$ cat config.mk
export PLATFORM = asap7
export DESIGN_NAME = data_bus_demux
export DESIGN_NICKNAME = d
export VERILOG_FILES = /design/src/rtl/data_bus_demux.sv
export SDC_FILE = /design/constraint.sdc
export NUM_CORES = 1
export LEC_CHECK = 0
export BUFFER_PORTS_ARGS = -buffer_cell BUFx2_ASAP7_75t_R
export CAP_MARGIN = 15
export CORE_ASPECT_RATIO = 1.1
export CORE_MARGIN = 2
export CORE_UTILIZATION = 35
export CORNER = TC
export DETAILED_ROUTE_END_ITERATION = 6
export PLACE_DENSITY = 0.93
export SYNTH_ARGS = -nofsm -noshare
export SYNTH_HDL_FRONTEND = slang
export SYNTH_SLANG_ARGS = --single-unit
export TNS_END_PERCENT = 10
$ cat constraint.sdc
# times in ps, capacitances in fF
create_clock -name clk -period 290 [get_ports clk]
set_input_delay 14.5 -clock clk [delete_from_list [all_inputs] [get_ports clk]]
set_output_delay 14.5 -clock clk [all_outputs]
set_load 5 [all_outputs]
$ cat src/rtl/data_bus_demux.sv
// data_bus_demux: address-decoded 1:N bus demultiplexer with in-order
// response tracking. A small FIFO of target ids records every accepted
// request. Responses are returned strictly in the order the requests
// were granted.
// Optional integrity sideband: define DATA_BUS_INTG_EN to add the
// *_intg ports, which follow the wdata/rdata paths.
module data_bus_demux #(
    parameter int NUM_SLAVES      = 4,
    parameter int ADDR_WIDTH      = 32,
    parameter int MAX_OUTSTANDING = 2,
    parameter logic [NUM_SLAVES-1:0][ADDR_WIDTH-1:0] SLAVE_BASE = '0,
    parameter logic [NUM_SLAVES-1:0][ADDR_WIDTH-1:0] SLAVE_MASK = '0
) (
    input  logic                     clk,
    input  logic                     rst_n,
    input  logic                     m_req,
    input  logic                     m_we,
    input  logic [3:0]               m_be,
    input  logic [ADDR_WIDTH-1:0]    m_addr,
    input  logic [31:0]              m_wdata,
    output logic                     m_gnt,
    output logic                     m_rvalid,
    output logic                     m_err,
    output logic [31:0]              m_rdata,
    output logic [NUM_SLAVES-1:0]    s_req,
    output logic                     s_we,
    output logic [3:0]               s_be,
    output logic [ADDR_WIDTH-1:0]    s_addr,
    output logic [31:0]              s_wdata,
    input  logic [NUM_SLAVES-1:0]    s_gnt,
    input  logic [NUM_SLAVES-1:0]    s_rvalid,
    input  logic [NUM_SLAVES-1:0]    s_err,
`ifdef DATA_BUS_INTG_EN
    input  logic [6:0]               m_wdata_intg,
    output logic [6:0]               s_wdata_intg,
    input  logic [NUM_SLAVES*7-1:0]  s_rdata_intg,
    output logic [6:0]               m_rdata_intg,
`endif
    input  logic [NUM_SLAVES*32-1:0] s_rdata
);

    localparam int TW = $clog2(NUM_SLAVES + 1);
    localparam int PW = (MAX_OUTSTANDING > 1) ? $clog2(MAX_OUTSTANDING) : 1;
    localparam int CW = $clog2(MAX_OUTSTANDING + 1);

    // Target id NUM_SLAVES marks a decode error in the tracking FIFO.
    localparam logic [TW-1:0] ERR_ID = TW'(NUM_SLAVES);

`ifdef DATA_BUS_INTG_EN
    // The SECDED code is linear, so the check bits of an all-zero word are zero.
    localparam logic [6:0] SECDED_ZERO = 7'h00;
`endif

    logic [TW-1:0] fifo_q [MAX_OUTSTANDING];
    logic [PW-1:0] wr_ptr_q, rd_ptr_q;
    logic [CW-1:0] count_q, count_d;
    logic [TW-1:0] tail_q;

    logic          hit_any;
    logic [TW-1:0] req_tgt;
    logic [TW-1:0] head;
    logic          sel_gnt;
    logic          full, empty;
    logic          accept_ok;
    logic          push, pop;

    function automatic logic [PW-1:0] ptr_inc(input logic [PW-1:0] p);
        return (p == PW'(MAX_OUTSTANDING - 1)) ? '0 : p + PW'(1);
    endfunction

    assign full  = (count_q == CW'(MAX_OUTSTANDING));
    assign empty = (count_q == '0);
    assign head  = fifo_q[rd_ptr_q];

    // Address decode: scan from the top so the lowest matching index wins.
    always_comb begin
        hit_any = 1'b0;
        req_tgt = ERR_ID;
        for (int i = NUM_SLAVES - 1; i >= 0; i--) begin
            if ((m_addr & SLAVE_MASK[i]) == SLAVE_BASE[i]) begin
                hit_any = 1'b1;
                req_tgt = TW'(i);
            end
        end
    end

    // Acceptance: room in the FIFO and no change of target while responses
    // are pending. Gated by rst_n so nothing is granted while held in reset.
    assign accept_ok = rst_n & ~full & (empty | (tail_q == req_tgt));

    // Request routing and grant selection for the decoded target.
    always_comb begin
        s_req   = '0;
        sel_gnt = 1'b0;
        for (int i = 0; i < NUM_SLAVES; i++) begin
            if (req_tgt == TW'(i)) begin
                s_req[i] = m_req & hit_any & accept_ok;
                sel_gnt  = s_gnt[i];
            end
        end
    end

    assign m_gnt   = accept_ok & (hit_any ? sel_gnt : m_req);
    assign push    = m_req & m_gnt;
    assign s_we    = m_we;
    assign s_be    = m_be;
    assign s_addr  = m_addr;
    assign s_wdata = m_wdata;
`ifdef DATA_BUS_INTG_EN
    assign s_wdata_intg = m_wdata_intg;
`endif

    // Response mux driven by the FIFO head; responses from other slaves are ignored.
    always_comb begin
        m_rvalid = 1'b0;
        m_err    = 1'b0;
        m_rdata  = '0;
`ifdef DATA_BUS_INTG_EN
        m_rdata_intg = '0;
`endif
        if (!empty) begin
            if (head == ERR_ID) begin
                m_rvalid = 1'b1;
                m_err    = 1'b1;
`ifdef DATA_BUS_INTG_EN
                m_rdata_intg = SECDED_ZERO;
`endif
            end else begin
                for (int i = 0; i < NUM_SLAVES; i++) begin
                    if (head == TW'(i)) begin
                        m_rvalid = s_rvalid[i];
                        m_err    = s_err[i];
                        m_rdata  = s_rdata[i*32 +: 32];
`ifdef DATA_BUS_INTG_EN
                        m_rdata_intg = s_rdata_intg[i*7 +: 7];
`endif
                    end
                end
            end
        end
    end

    assign pop = m_rvalid;

    // Occupancy next state: a simultaneous push and pop cancel out.
    always_comb begin
        count_d = count_q;
        if (push && !pop) begin
            count_d = count_q + CW'(1);
        end else if (pop && !push) begin
            count_d = count_q - CW'(1);
        end
    end

    // Tracking FIFO state; reset discards every outstanding entry.
    always_ff @(posedge clk or negedge rst_n) begin
        if (!rst_n) begin
            for (int i = 0; i < MAX_OUTSTANDING; i++) begin
                fifo_q[i] <= '0;
            end
            wr_ptr_q <= '0;
            rd_ptr_q <= '0;
            count_q  <= '0;
            tail_q   <= '0;
        end else begin
            if (push) begin
                fifo_q[wr_ptr_q] <= req_tgt;
                wr_ptr_q         <= ptr_inc(wr_ptr_q);
                tail_q           <= req_tgt;
            end
            if (pop) begin
                rd_ptr_q <= ptr_inc(rd_ptr_q);
            end
            count_q <= count_d;
        end
    end

endmodule

==> results.py, run 1 <==
metrics = {
    "placed_design": {
        "postPlaceCellArea_um2": 41.9,
        "hpwlAfterDp_um": 1140,
        "pre_cts_ws_ps": -25.0,
        "gp_congestion": 0.578,
        "portBuffers": 175,
    },
    "finish": {
        "stdcell_area_um2": 47.3,
        "syn2layout_area_growth_pct": 49.8,
        "nNetsFinal": 663,
        "fillCellCount": 444,
        "drive_above_1_share": 0.744,
        "diodes": 0,
    },
    "outcome": {
        "violations": "negative setup slack",
        "status": "complete, but fails checks",
    },
    "detailed_routing": {
        "routedWlPerCell_um": 2.67,
        "drtPass1Iterations": 3,
        "vias_per_cell": 7.04,
        "drc_errors": 0,
        "finalWirelength_um": 1390,
        "m4WireLength_um": 221,
        "wl_m3_um": 545,
        "drt_iter0_markers": 68,
        "vias": 3675,
        "drt-m2-wl_um": 399,
        "ant_nets": 0,
    },
    "sta": {
        "slew_viol_final": 0,
        "slew_headroom": 0.694,
        "setup_ws_ps": -58.8,
        "worst_slew_pin_slew_ps": 97.8,
        "fin_setup_tns_ps": -1831,
        "clock.fmax_mhz": 2870,
        "clock_skew_ps": 2.49,
        "setup_violations": 37,
        "rsz0062_at_grt": "true",
        "hold_viol": 0,
        "period_minus_slack_ps": 349,
        "post-route-period-util": 1.20,
    },
    "clocking": {
        "cts_tree": "done",
        "numCtsBuffers": 3,
        "cts_buffer_depth": 2,
        "clk_pin_slew_ps": 20,
        "clock_latency_ps": 40,
        "htree_levels": 1,
        "cts.sinks": 10,
        "cts_root_buffer": "BUFx2",
    },
    "global_routing": {
        "grt_pass1_wl_um": 1960,
        "grt_pass1_vias": 3480,
        "busiest_layer": "M2",
        "grt_remaining_overflow": 0,
        "m3_usage": 0.146,
        "grt_max_degree": 34,
        "grt_usage": 0.0846,
        "grtUsagem4": 0.0419,
        "use_m2": 0.153,
    },
    "die": {
        "start_util": 0.363,
        "ios": 320,
        "die-width_um": 13.1,
        "die_h_um": 14.0,
        "die_area_um2": 182,
        "rows": 36,
        "core_area_um2": 87.1,
    },
    "power_and_ir_drop": {
        "clkPwrFrac": 0.028,
        "power.density_nw_per_um2": 27500,
        "leakagePower_nw": 50.1,
        "sw_frac_of_total": 0.439,
        "power_w": 0.00130,
        "p_comb_frac": 0.924,
        "seqPwrFrac": 0.048,
        "irDropWorstVdd_uv": 7180,
        "p_int_w": 0.000732,
        "p_switching_w": 0.000572,
    },
    "yosys": {
        "seq_area_frac_synth": 0.120,
        "yosysTopAreaCell": "BUFx2",
        "yosysUniqueCellTypes": 27,
        "synth_common_cells": "BUFx2, AND2x2, AO21x1",
        "synthCells": 316,
        "avgSynthCellArea_um2": 0.100,
        "synth.most_common_cell": "BUFx2",
        "synth_comb_area_leader": "compound AO/OA/AOI/OAI gates",
        "synth-compound-area-share": 0.373,
        "syn_area_um2": 31.6,
        "synthXorXnorAreaFrac": 0.0106,
        "postSynth.asyncResetShare": 1.00,
        "synth_top_area_share": 0.201,
        "synth_top_flop_cell": "DFFASRHQNx1",
        "synth_fa_ha_area_frac": 0,
        "ys_ff_latch": 10,
        "yosysWarnings": 1,
        "synth_simple_gate_area_frac": 0.263,
        "synth.area.top_cells": "BUFx2, AND2x2, DFFASRHQNx1, AO21x1, AO32x1",
    },
    "setup_path": {
        "r2r_start": "rd_ptr_q",
        "cp.arrival_ps": 334,
        "cp_data_required_time_ps": 276,
        "crit_type": "reg2out",
        "cp-startpoint": "rd_ptr_q",
        "critPathCaptureType": "primary output",
        "path_max_fanout": 7,
        "critPathLaunchType": "flip-flop",
    },
    "worst_hold_path": {
        "hp-class": "in2async",
    },
    "run": {
        "maxCapViolations": 0,
    },
}
[flip-flops by register name (all words and copies together), names as in the netlist]
name / count
count_q: 2
fifo_q: 6
rd_ptr_q: 1
wr_ptr_q: 1
[layer usage]
metal,part of all wire,up-vias
M1,-,1301
M2,0.29,1766
M3,0.39,365
M4,0.16,205
M5,0.15,38
M6,0.011,0
M7,0,-
[final cells by class]
type | instances | area [um^2] | share of cell area
clock buffers | 4 | 0.394 | 0.00832
inverters | 9 | 0.423 | 0.00893
multi-input cells | 205 | 21.0 | 0.444
flip-flops and latches | 10 | 3.79 | 0.0801
well taps | 72 | 2.10 | 0.0443
tie cells | 13 | 0.569 | 0.0120
repair buffers | 209 | 19.1 | 0.403
[kinds of logic after synthesis]
kind of cell           count (synthesis)
XOR/XNOR                               2
other                                  2
AND/OR/NAND/NOR                       92
flip-flops                            10
AO/OA/AOI/OAI                        109
buffers and inverters                101
[critical path, cell delays in order, from the launching register on]
cell and delay [ps]:
DFFASRHQNx1 63, BUFx6f 26, BUFx6f 18, BUFx6f 16
OAI21x1 29, BUFx6f 31, BUFx12f 19, AO21x1 18
AO32x1 26, OA21x2 24, BUFx6f 19
[through the flow]
step,std cells,utilization,hold WS (ps)
after floorplan,327,-,-6.66
after global placement,499,0.481,18.5
after detailed placement,499,0.481,19.1
after CTS,519,0.537,4.99
after global routing,522,0.543,5.61
final,522,0.543,6.25
[worst paths after layout]
check	endpoint	slack, ps	cells after the start
max in group asynchronous	fifo_q[5]	266	3
setup reg to reg	count_q[1]	-8	8
min in group clk	count_q[0]	15	3
hold reg to reg	fifo_q[5]	60	1
setup / recovery	m_rdata[16]	-59	10
hold / removal	wr_ptr_q	6	3
[placed cells by master, fill, tap and decap left out]
| cell type | n |
|---|---|
| DFFASRHQNx1 | 10 |
| BUFx4f | 5 |
| NOR2x1 | 9 |
| AND2x2 | 69 |
| OA33x2 | 1 |
| AND2x6 | 1 |
| AND2x4 | 4 |
| AO21x2 | 3 |
| OA211x2 | 4 |
| INVx3 | 1 |
| AND3x1 | 3 |
| AO221x2 | 1 |
| NAND2x1 | 4 |
| OA21x2 | 26 |
| NAND2x2 | 1 |
| AO32x1 | 26 |
| BUFx8 | 1 |
| AO21x1 | 37 |
| AO222x2 | 8 |
| TIELOx1 | 3 |
| OAI21x1 | 1 |
| AOI21x1 | 2 |
| INVx1 | 8 |
| AND3x4 | 2 |
| BUFx2 | 148 |
| BUFx6f | 38 |
| TIEHIx1 | 10 |
| AOI211x1 | 1 |
| XNOR2x2 | 1 |
| BUFx12f | 3 |
| XNOR2x1 | 1 |
| BUFx3 | 18 |
[power by group through the flow]
stage | Combinational [W] | Sequential (W) | Clock [W]
2_1_floorplan | 0.000797 | 0.0000625 | 0
3_5_place_dp | 0.000959 | 0.0000667 | 0
6_report | 0.00120 | 0.0000631 | 0.0000360
3_3_place_gp | 0.000945 | 0.0000660 | 0
5_1_grt | 0.00125 | 0.0000642 | 0.0000376
4_1_cts | 0.00118 | 0.0000623 | 0.0000361
[what timing repair did]
item	in CTS	in global routing
pin swaps	19	17
endpoints found under the setup margin	37	37
cloned	6	1
hold endpoints to repair	10	0
setup buffers	8	3
hold buffers	2	0
gates resized for setup	108	6
Note: power is estimated with default switching activity, not from simulation.
==> inputs of run 2 (changes only) <==
--- a/config.mk
+++ b/config.mk
@@ -8,11 +8,11 @@
 export BUFFER_PORTS_ARGS = -buffer_cell BUFx2_ASAP7_75t_R
 export CAP_MARGIN = 15
 export CORE_ASPECT_RATIO = 1.1
-export CORE_MARGIN = 2
-export CORE_UTILIZATION = 35
+export CORE_MARGIN = 1
+export CORE_UTILIZATION = 32
 export CORNER = TC
 export DETAILED_ROUTE_END_ITERATION = 6
-export PLACE_DENSITY = 0.93
+export PLACE_DENSITY = 0.9
 export SYNTH_ARGS = -nofsm -noshare
 export SYNTH_HDL_FRONTEND = slang
 export SYNTH_SLANG_ARGS = --single-unit
==> constraint.sdc (replaced) <==
# times in ps, capacitances in fF
create_clock -name clk -period 288 [get_ports clk]
set_input_delay 14.4 -clock clk [delete_from_list [all_inputs] [get_ports clk]]
set_output_delay 14.4 -clock clk [all_outputs]
set_load 5 [all_outputs]
==> run 2 against run 1 <==
Compared with the run above:
- the run still ends with negative setup slack unresolved
- first-iteration DRC count down 12%
- clock-buffer cell count unchanged
- cell area down 3.3%
- largest cell class unchanged
- largest power group unchanged
- highest routed layer unchanged
==> results.py, run 2 (synthesized netlist as in run 1, its figures left out) <==
metrics = {
    "setup_path": {
        "reg2reg_depth": 9,
        "cp_data_required_time_ps": 274,
        "path_max_fanout": 8,
        "crit_slowest_cell": "DFFASRHQNx1",
        "cpMostUsedCell": "AND2x2",
        "rrSetupSlack_ps": -20,
        "crit_type": "reg2out",
        "cp.arrival_ps": 318,
        "critPathCaptureType": "primary output",
        "crit_chain": "BUFx6f, AND2x4, AO32x1, AND2x2, AO222x2, AND2x2, BUFx2",
        "critPathLaunchType": "flip-flop",
        "r2r_start": "rd_ptr_q",
        "slowest_delay_ps": 61,
        "r2r_end": "count_q[1]",
    },
    "sta": {
        "worst_slew_pin_slew_ps": 62.0,
        "clock.fmax_mhz": 3010,
        "slew_viol_final": 0,
        "rsz0062_at_grt": "true",
        "fin_setup_tns_ps": -1396,
        "setup_ws_ps": -44.8,
        "period_minus_slack_ps": 333,
        "post-route-period-util": 1.16,
        "clock_skew_ps": 2.99,
        "slew_headroom": 0.806,
        "setup_violations": 37,
        "hold_viol": 0,
    },
    "finish": {
        "syn2layout_area_growth_pct": 44.8,
        "mostFrequentLayoutCell": "BUFx2",
        "drive_above_1_share": 0.743,
        "largest_register_ffs": 6,
        "regMostFlops": "fifo_q",
        "nNetsFinal": 656,
        "most-common-layout-cells": "BUFx2, AND2x2, AO21x1",
        "reg_top3": "fifo_q x6, count_q x2",
        "fin_util": 0.472,
        "diodes": 0,
        "fillCellCount": 480,
    },
    "global_routing": {
        "grt_pass1_vias": 3505,
        "grt_remaining_overflow": 0,
        "grt_max_degree": 33,
        "grt_usage": 0.0894,
        "grt_pass1_wl_um": 1660,
    },
    "clocking": {
        "cts_root_buffer": "BUFx2",
        "clock_latency_ps": 40,
        "cts_tree": "done",
        "cts_buffer_depth": 2,
        "numCtsBuffers": 3,
        "clk_pin_slew_ps": 21,
        "cts.sinks": 10,
        "htree_levels": 1,
    },
    "worst_hold_path": {
        "hp-class": "in2async",
    },
    "outcome": {
        "violations": "negative setup slack",
        "status": "complete, but fails checks",
    },
    "placed_design": {
        "portBuffers": 175,
        "hpwlAfterDp_um": 938,
        "gp_congestion": 0.543,
    },
    "detailed_routing": {
        "vias": 3550,
        "drc_errors": 0,
        "vias_per_cell": 6.84,
        "ant_nets": 0,
        "finalWirelength_um": 1150,
        "drt_iter0_markers": 60,
        "routedWlPerCell_um": 2.22,
        "drtPass1Iterations": 3,
    },
    "power_and_ir_drop": {
        "leakagePower_nw": 47.1,
        "p_switching_w": 0.000549,
        "seqPwrFrac": 0.052,
        "clkPwrFrac": 0.030,
        "sw_frac_of_total": 0.449,
        "power.density_nw_per_um2": 26700,
        "irDropWorstVdd_uv": 6300,
        "p_comb_frac": 0.918,
        "p_int_w": 0.000672,
    },
    "die": {
        "rows": 38,
        "die_area_um2": 143,
        "ios": 320,
        "core_area_um2": 97.0,
        "start_util": 0.326,
        "die_h_um": 12.4,
        "die-width_um": 11.5,
    },
    "run": {
        "maxCapViolations": 0,
    },
}
[run 2: changes by cell type in the layout (fill, tap and decap cells not counted), sizes merged]
cell  change
AND3      -1
BUF       -6
[run 2: power groups by stage]
stage / clock [W] / combinational, W / sequential [W]
after floorplan: 0 / 0.000803 / 0.0000629
after global placement: 0 / 0.000968 / 0.0000633
after detailed placement: 0 / 0.000979 / 0.0000639
after CTS: 0.0000364 / 0.00103 / 0.0000630
after global routing: 0.0000380 / 0.00116 / 0.0000645
final: 0.0000367 / 0.00112 / 0.0000635
[run 2: worst max-delay path: cells and delay by family (launching register included)]
family,cells,cell delay [ps]
buffers and inverters,2,53
flip-flops,1,61
AO/OA/AOI/OAI,2,84
AND/OR/NAND/NOR,3,78
[run 2: worst max path at each step]
stage | from | endpoint | slack (ps) | depth (start not counted)
floorplan | rd_ptr_q | m_rdata[10] | 6 | 7
global placement | rd_ptr_q | m_rdata[11] | -10 | 8
detailed placement | rd_ptr_q | m_rdata[15] | -13 | 8
CTS | rd_ptr_q | m_rdata[12] | -47 | 8
global route | rd_ptr_q | m_rdata[6] | -52 | 7
finish | rd_ptr_q | m_rdata[6] | -45 | 7
[run 2: cell type report]
cell class	instances	area, um^2	share of cell area
Tie cell	13	0.569	0.0124
Timing Repair Buffer	203	17.6	0.384
Sequential cell	10	3.79	0.0828
Inverter	9	0.408	0.00892
Clock buffer	4	0.394	0.00860
Multi-Input combinational cell	204	20.8	0.455
Tap cell	76	2.22	0.0484
[run 2: what timing repair did]
action,in CTS,in global routing
setup endpoints to repair,37,36
setup buffers,2,4
resized for setup,34,54
hold buffers,2,0
pin swaps,3,5
cloned,0,2
hold endpoints to repair,10,0
[run 2: per-stage QoR]
stage          worst slack (ps)  power, W  std cells  hold slack [ps]  cell area (um^2)
2_1_floorplan              5.71  0.000866        327            -6.76              32.1
3_3_place_gp              -9.72   0.00103        505             18.3              42.4
3_5_place_dp              -13.5   0.00104        505             19.1              42.4
4_1_cts                   -47.1   0.00113        513             5.16              43.9
5_1_grt                   -51.6   0.00126        519             5.50              45.8
6_report                  -44.8   0.00122        519             4.07              45.8
[run 2: layer usage]
metal | GRT usage | up-vias | routed length [um]
M5 | 0.0616 | 38 | 149
M7 | 0 | - | 0
M3 | 0.174 | 343 | 497
M6 | 0.0117 | 0 | 11
M1 | - | 1285 | -
M4 | 0.0330 | 199 | 163
M2 | 0.166 | 1685 | 331
==> inputs of run 3 (changes only) <==
--- a/config.mk
+++ b/config.mk
@@ -13,6 +13,7 @@
 export CORNER = TC
 export DETAILED_ROUTE_END_ITERATION = 6
 export PLACE_DENSITY = 0.9
+export SETUP_SLACK_MARGIN = 20.0
 export SYNTH_ARGS = -nofsm -noshare
 export SYNTH_HDL_FRONTEND = slang
 export SYNTH_SLANG_ARGS = --single-unit
==> run 3 against run 2 <==
Compared with the run above:
- the flow still finishes with violations (negative setup slack)
- cell area up 1.2%
- combinational power up 4%
- worst hold slack gained 2.0 ps
- sequential share of layout area down 0.099 points
- clock power about the same
- fmax shrank 0.80%
- critical path type unchanged
- critical endpoint is now m_rdata[30]
==> results.py, run 3 (synthesized netlist as in run 1, its figures left out) <==
metrics = {
    "outcome": {
        "status": "complete, but fails checks",
        "violations": "negative setup slack",
    },
    "setup_path": {
        "cp_data_required_time_ps": 274,
        "crit_slowest_cell": "DFFASRHQNx1",
        "reg2reg_depth": 9,
        "r2r_end": "count_q[1]",
        "slowest_delay_ps": 62,
        "path_max_fanout": 8,
        "crit_chain": "BUFx6f, AND2x4, AO21x2, AND3x4, BUFx6f, AO222x2, AND2x4, BUFx6f",
        "r2r_start": "rd_ptr_q",
        "critPathCaptureType": "primary output",
        "cpMostUsedCell": "BUFx6f",
        "crit_type": "reg2out",
        "critPathLaunchType": "flip-flop",
        "rrSetupSlack_ps": -22,
        "cp.arrival_ps": 321,
    },
    "finish": {
        "regMostFlops": "fifo_q",
        "fin_util": 0.478,
        "layout.cells.non_filler": 521,
        "drive_above_1_share": 0.744,
        "mostFrequentLayoutCell": "BUFx2",
        "nNetsFinal": 658,
        "fillCellCount": 482,
        "syn2layout_area_growth_pct": 46.6,
        "diodes": 0,
        "largest_register_ffs": 6,
        "most-common-layout-cells": "BUFx2, AND2x2, AO21x1",
        "reg_top3": "fifo_q x6, count_q x2",
    },
    "clocking": {
        "cts.sinks": 10,
        "clk_pin_slew_ps": 20,
        "cts_tree": "done",
        "numCtsBuffers": 3,
        "cts_buffer_depth": 2,
        "clock_latency_ps": 40,
        "htree_levels": 1,
        "cts_root_buffer": "BUFx2",
    },
    "placed_design": {
        "portBuffers": 175,
        "gp_congestion": 0.556,
        "hpwlAfterDp_um": 917,
        "placedCellCount": 507,
    },
    "die": {
        "start_util": 0.326,
        "rows": 38,
        "core_area_um2": 97.0,
        "die-width_um": 11.5,
        "die_area_um2": 143,
        "die_h_um": 12.4,
        "ios": 320,
    },
    "detailed_routing": {
        "drc_errors": 0,
        "finalWirelength_um": 1140,
        "drt-m2-wl_um": 341,
        "drt_iter0_markers": 82,
        "vias": 3571,
        "ant_nets": 0,
        "wl_m3_um": 490,
        "m4WireLength_um": 160,
        "drtPass1Iterations": 3,
        "routedWlPerCell_um": 2.18,
        "vias_per_cell": 6.85,
    },
    "global_routing": {
        "grt_pass1_wl_um": 1680,
        "grt_usage": 0.0899,
        "grt_max_degree": 31,
        "grt_remaining_overflow": 0,
        "grt_pass1_vias": 3607,
    },
    "sta": {
        "hold_viol": 0,
        "slew_headroom": 0.813,
        "setup_violations": 37,
        "clock_skew_ps": 2.79,
        "rsz0062_at_grt": "true",
        "worst_slew_pin_slew_ps": 59.8,
        "slew_viol_final": 0,
        "period_minus_slack_ps": 335,
        "setup_ws_ps": -47.4,
        "post-route-period-util": 1.16,
        "clock.fmax_mhz": 2980,
    },
    "power_and_ir_drop": {
        "leakagePower_nw": 48.1,
        "irDropWorstVdd_uv": 6610,
        "power.density_nw_per_um2": 27200,
    },
    "run": {
        "maxCapViolations": 0,
    },
    "worst_hold_path": {
        "hp-class": "in2async",
    },
}
-- run 3: cell count changes in the layout (fill, tap and decap cells not counted), sizes merged --
cell  change
BUF       +2
-- run 3: worst max-delay path, delay by kind of cell (launching register included) --
kind                   cells  cell delay (ps)
AO/OA/AOI/OAI              2               77
buffers and inverters      3               66
AND/OR/NAND/NOR            3               73
flip-flops                 1               62
-- run 3: cell type report --
class,instances,area (um^2),share of cell area
tie cells,13,0.569,0.0123
clock buffers,4,0.394,0.00850
multi-input cells,204,21.0,0.453
flip-flops and latches,10,3.79,0.0818
repair buffers,205,18.0,0.388
well taps,76,2.22,0.0478
inverters,9,0.408,0.00881
-- run 3: worst max path at each step --
stage | from | to | slack [ps] | depth (start not counted)
6_report | rd_ptr_q | m_rdata[30] | -47 | 8
5_1_grt | rd_ptr_q | m_rdata[17] | -57 | 9
4_1_cts | rd_ptr_q | m_rdata[23] | -51 | 8
3_5_place_dp | rd_ptr_q | m_rvalid | -17 | 8
3_3_place_gp | rd_ptr_q | m_rdata[21] | -11 | 8
2_1_floorplan | rd_ptr_q | rd_ptr_q | 8 | 8
-- run 3: per-layer routing --
layer / part of all wire / GRT usage
M2: 0.30 / 0.176
M3: 0.43 / 0.174
M4: 0.14 / 0.0316
M5: 0.12 / 0.0557
M6: 0.0079 / 0.0104
M7: 0 / 0
-- run 3: what timing repair did --
action	CTS	global route
cloned	2	1
hold buffers	2	0
gates resized for setup	17	73
pin swaps	7	9
setup buffers	3	2
endpoints found under the setup margin	37	37
hold endpoints to repair	10	0
-- run 3: power by group --
part	internal, W	switching, W	leakage, nW	total, W
Sequential	0.0000507	0.0000128	1.54	0.0000635
Clock	0.0000222	0.0000143	0.443	0.0000364
Combinational	0.000628	0.000532	46.1	0.00116
Total	0.000700	0.000559	48.1	0.00126
-- run 3: per-stage QoR --
step,setup slack (ps),cell area [um^2],setup TNS (ps),power [W],hold slack [ps]
after floorplan,7.88,32.1,0,0.000867,-6.76
after global placement,-11.2,42.5,-303,0.00104,18.6
after detailed placement,-16.9,42.5,-463,0.00106,19.4
after CTS,-51.1,44.0,-1672,0.00115,6.44
after global routing,-57.4,46.3,-1794,0.00130,7.14
final,-47.4,46.3,-1439,0.00126,6.09
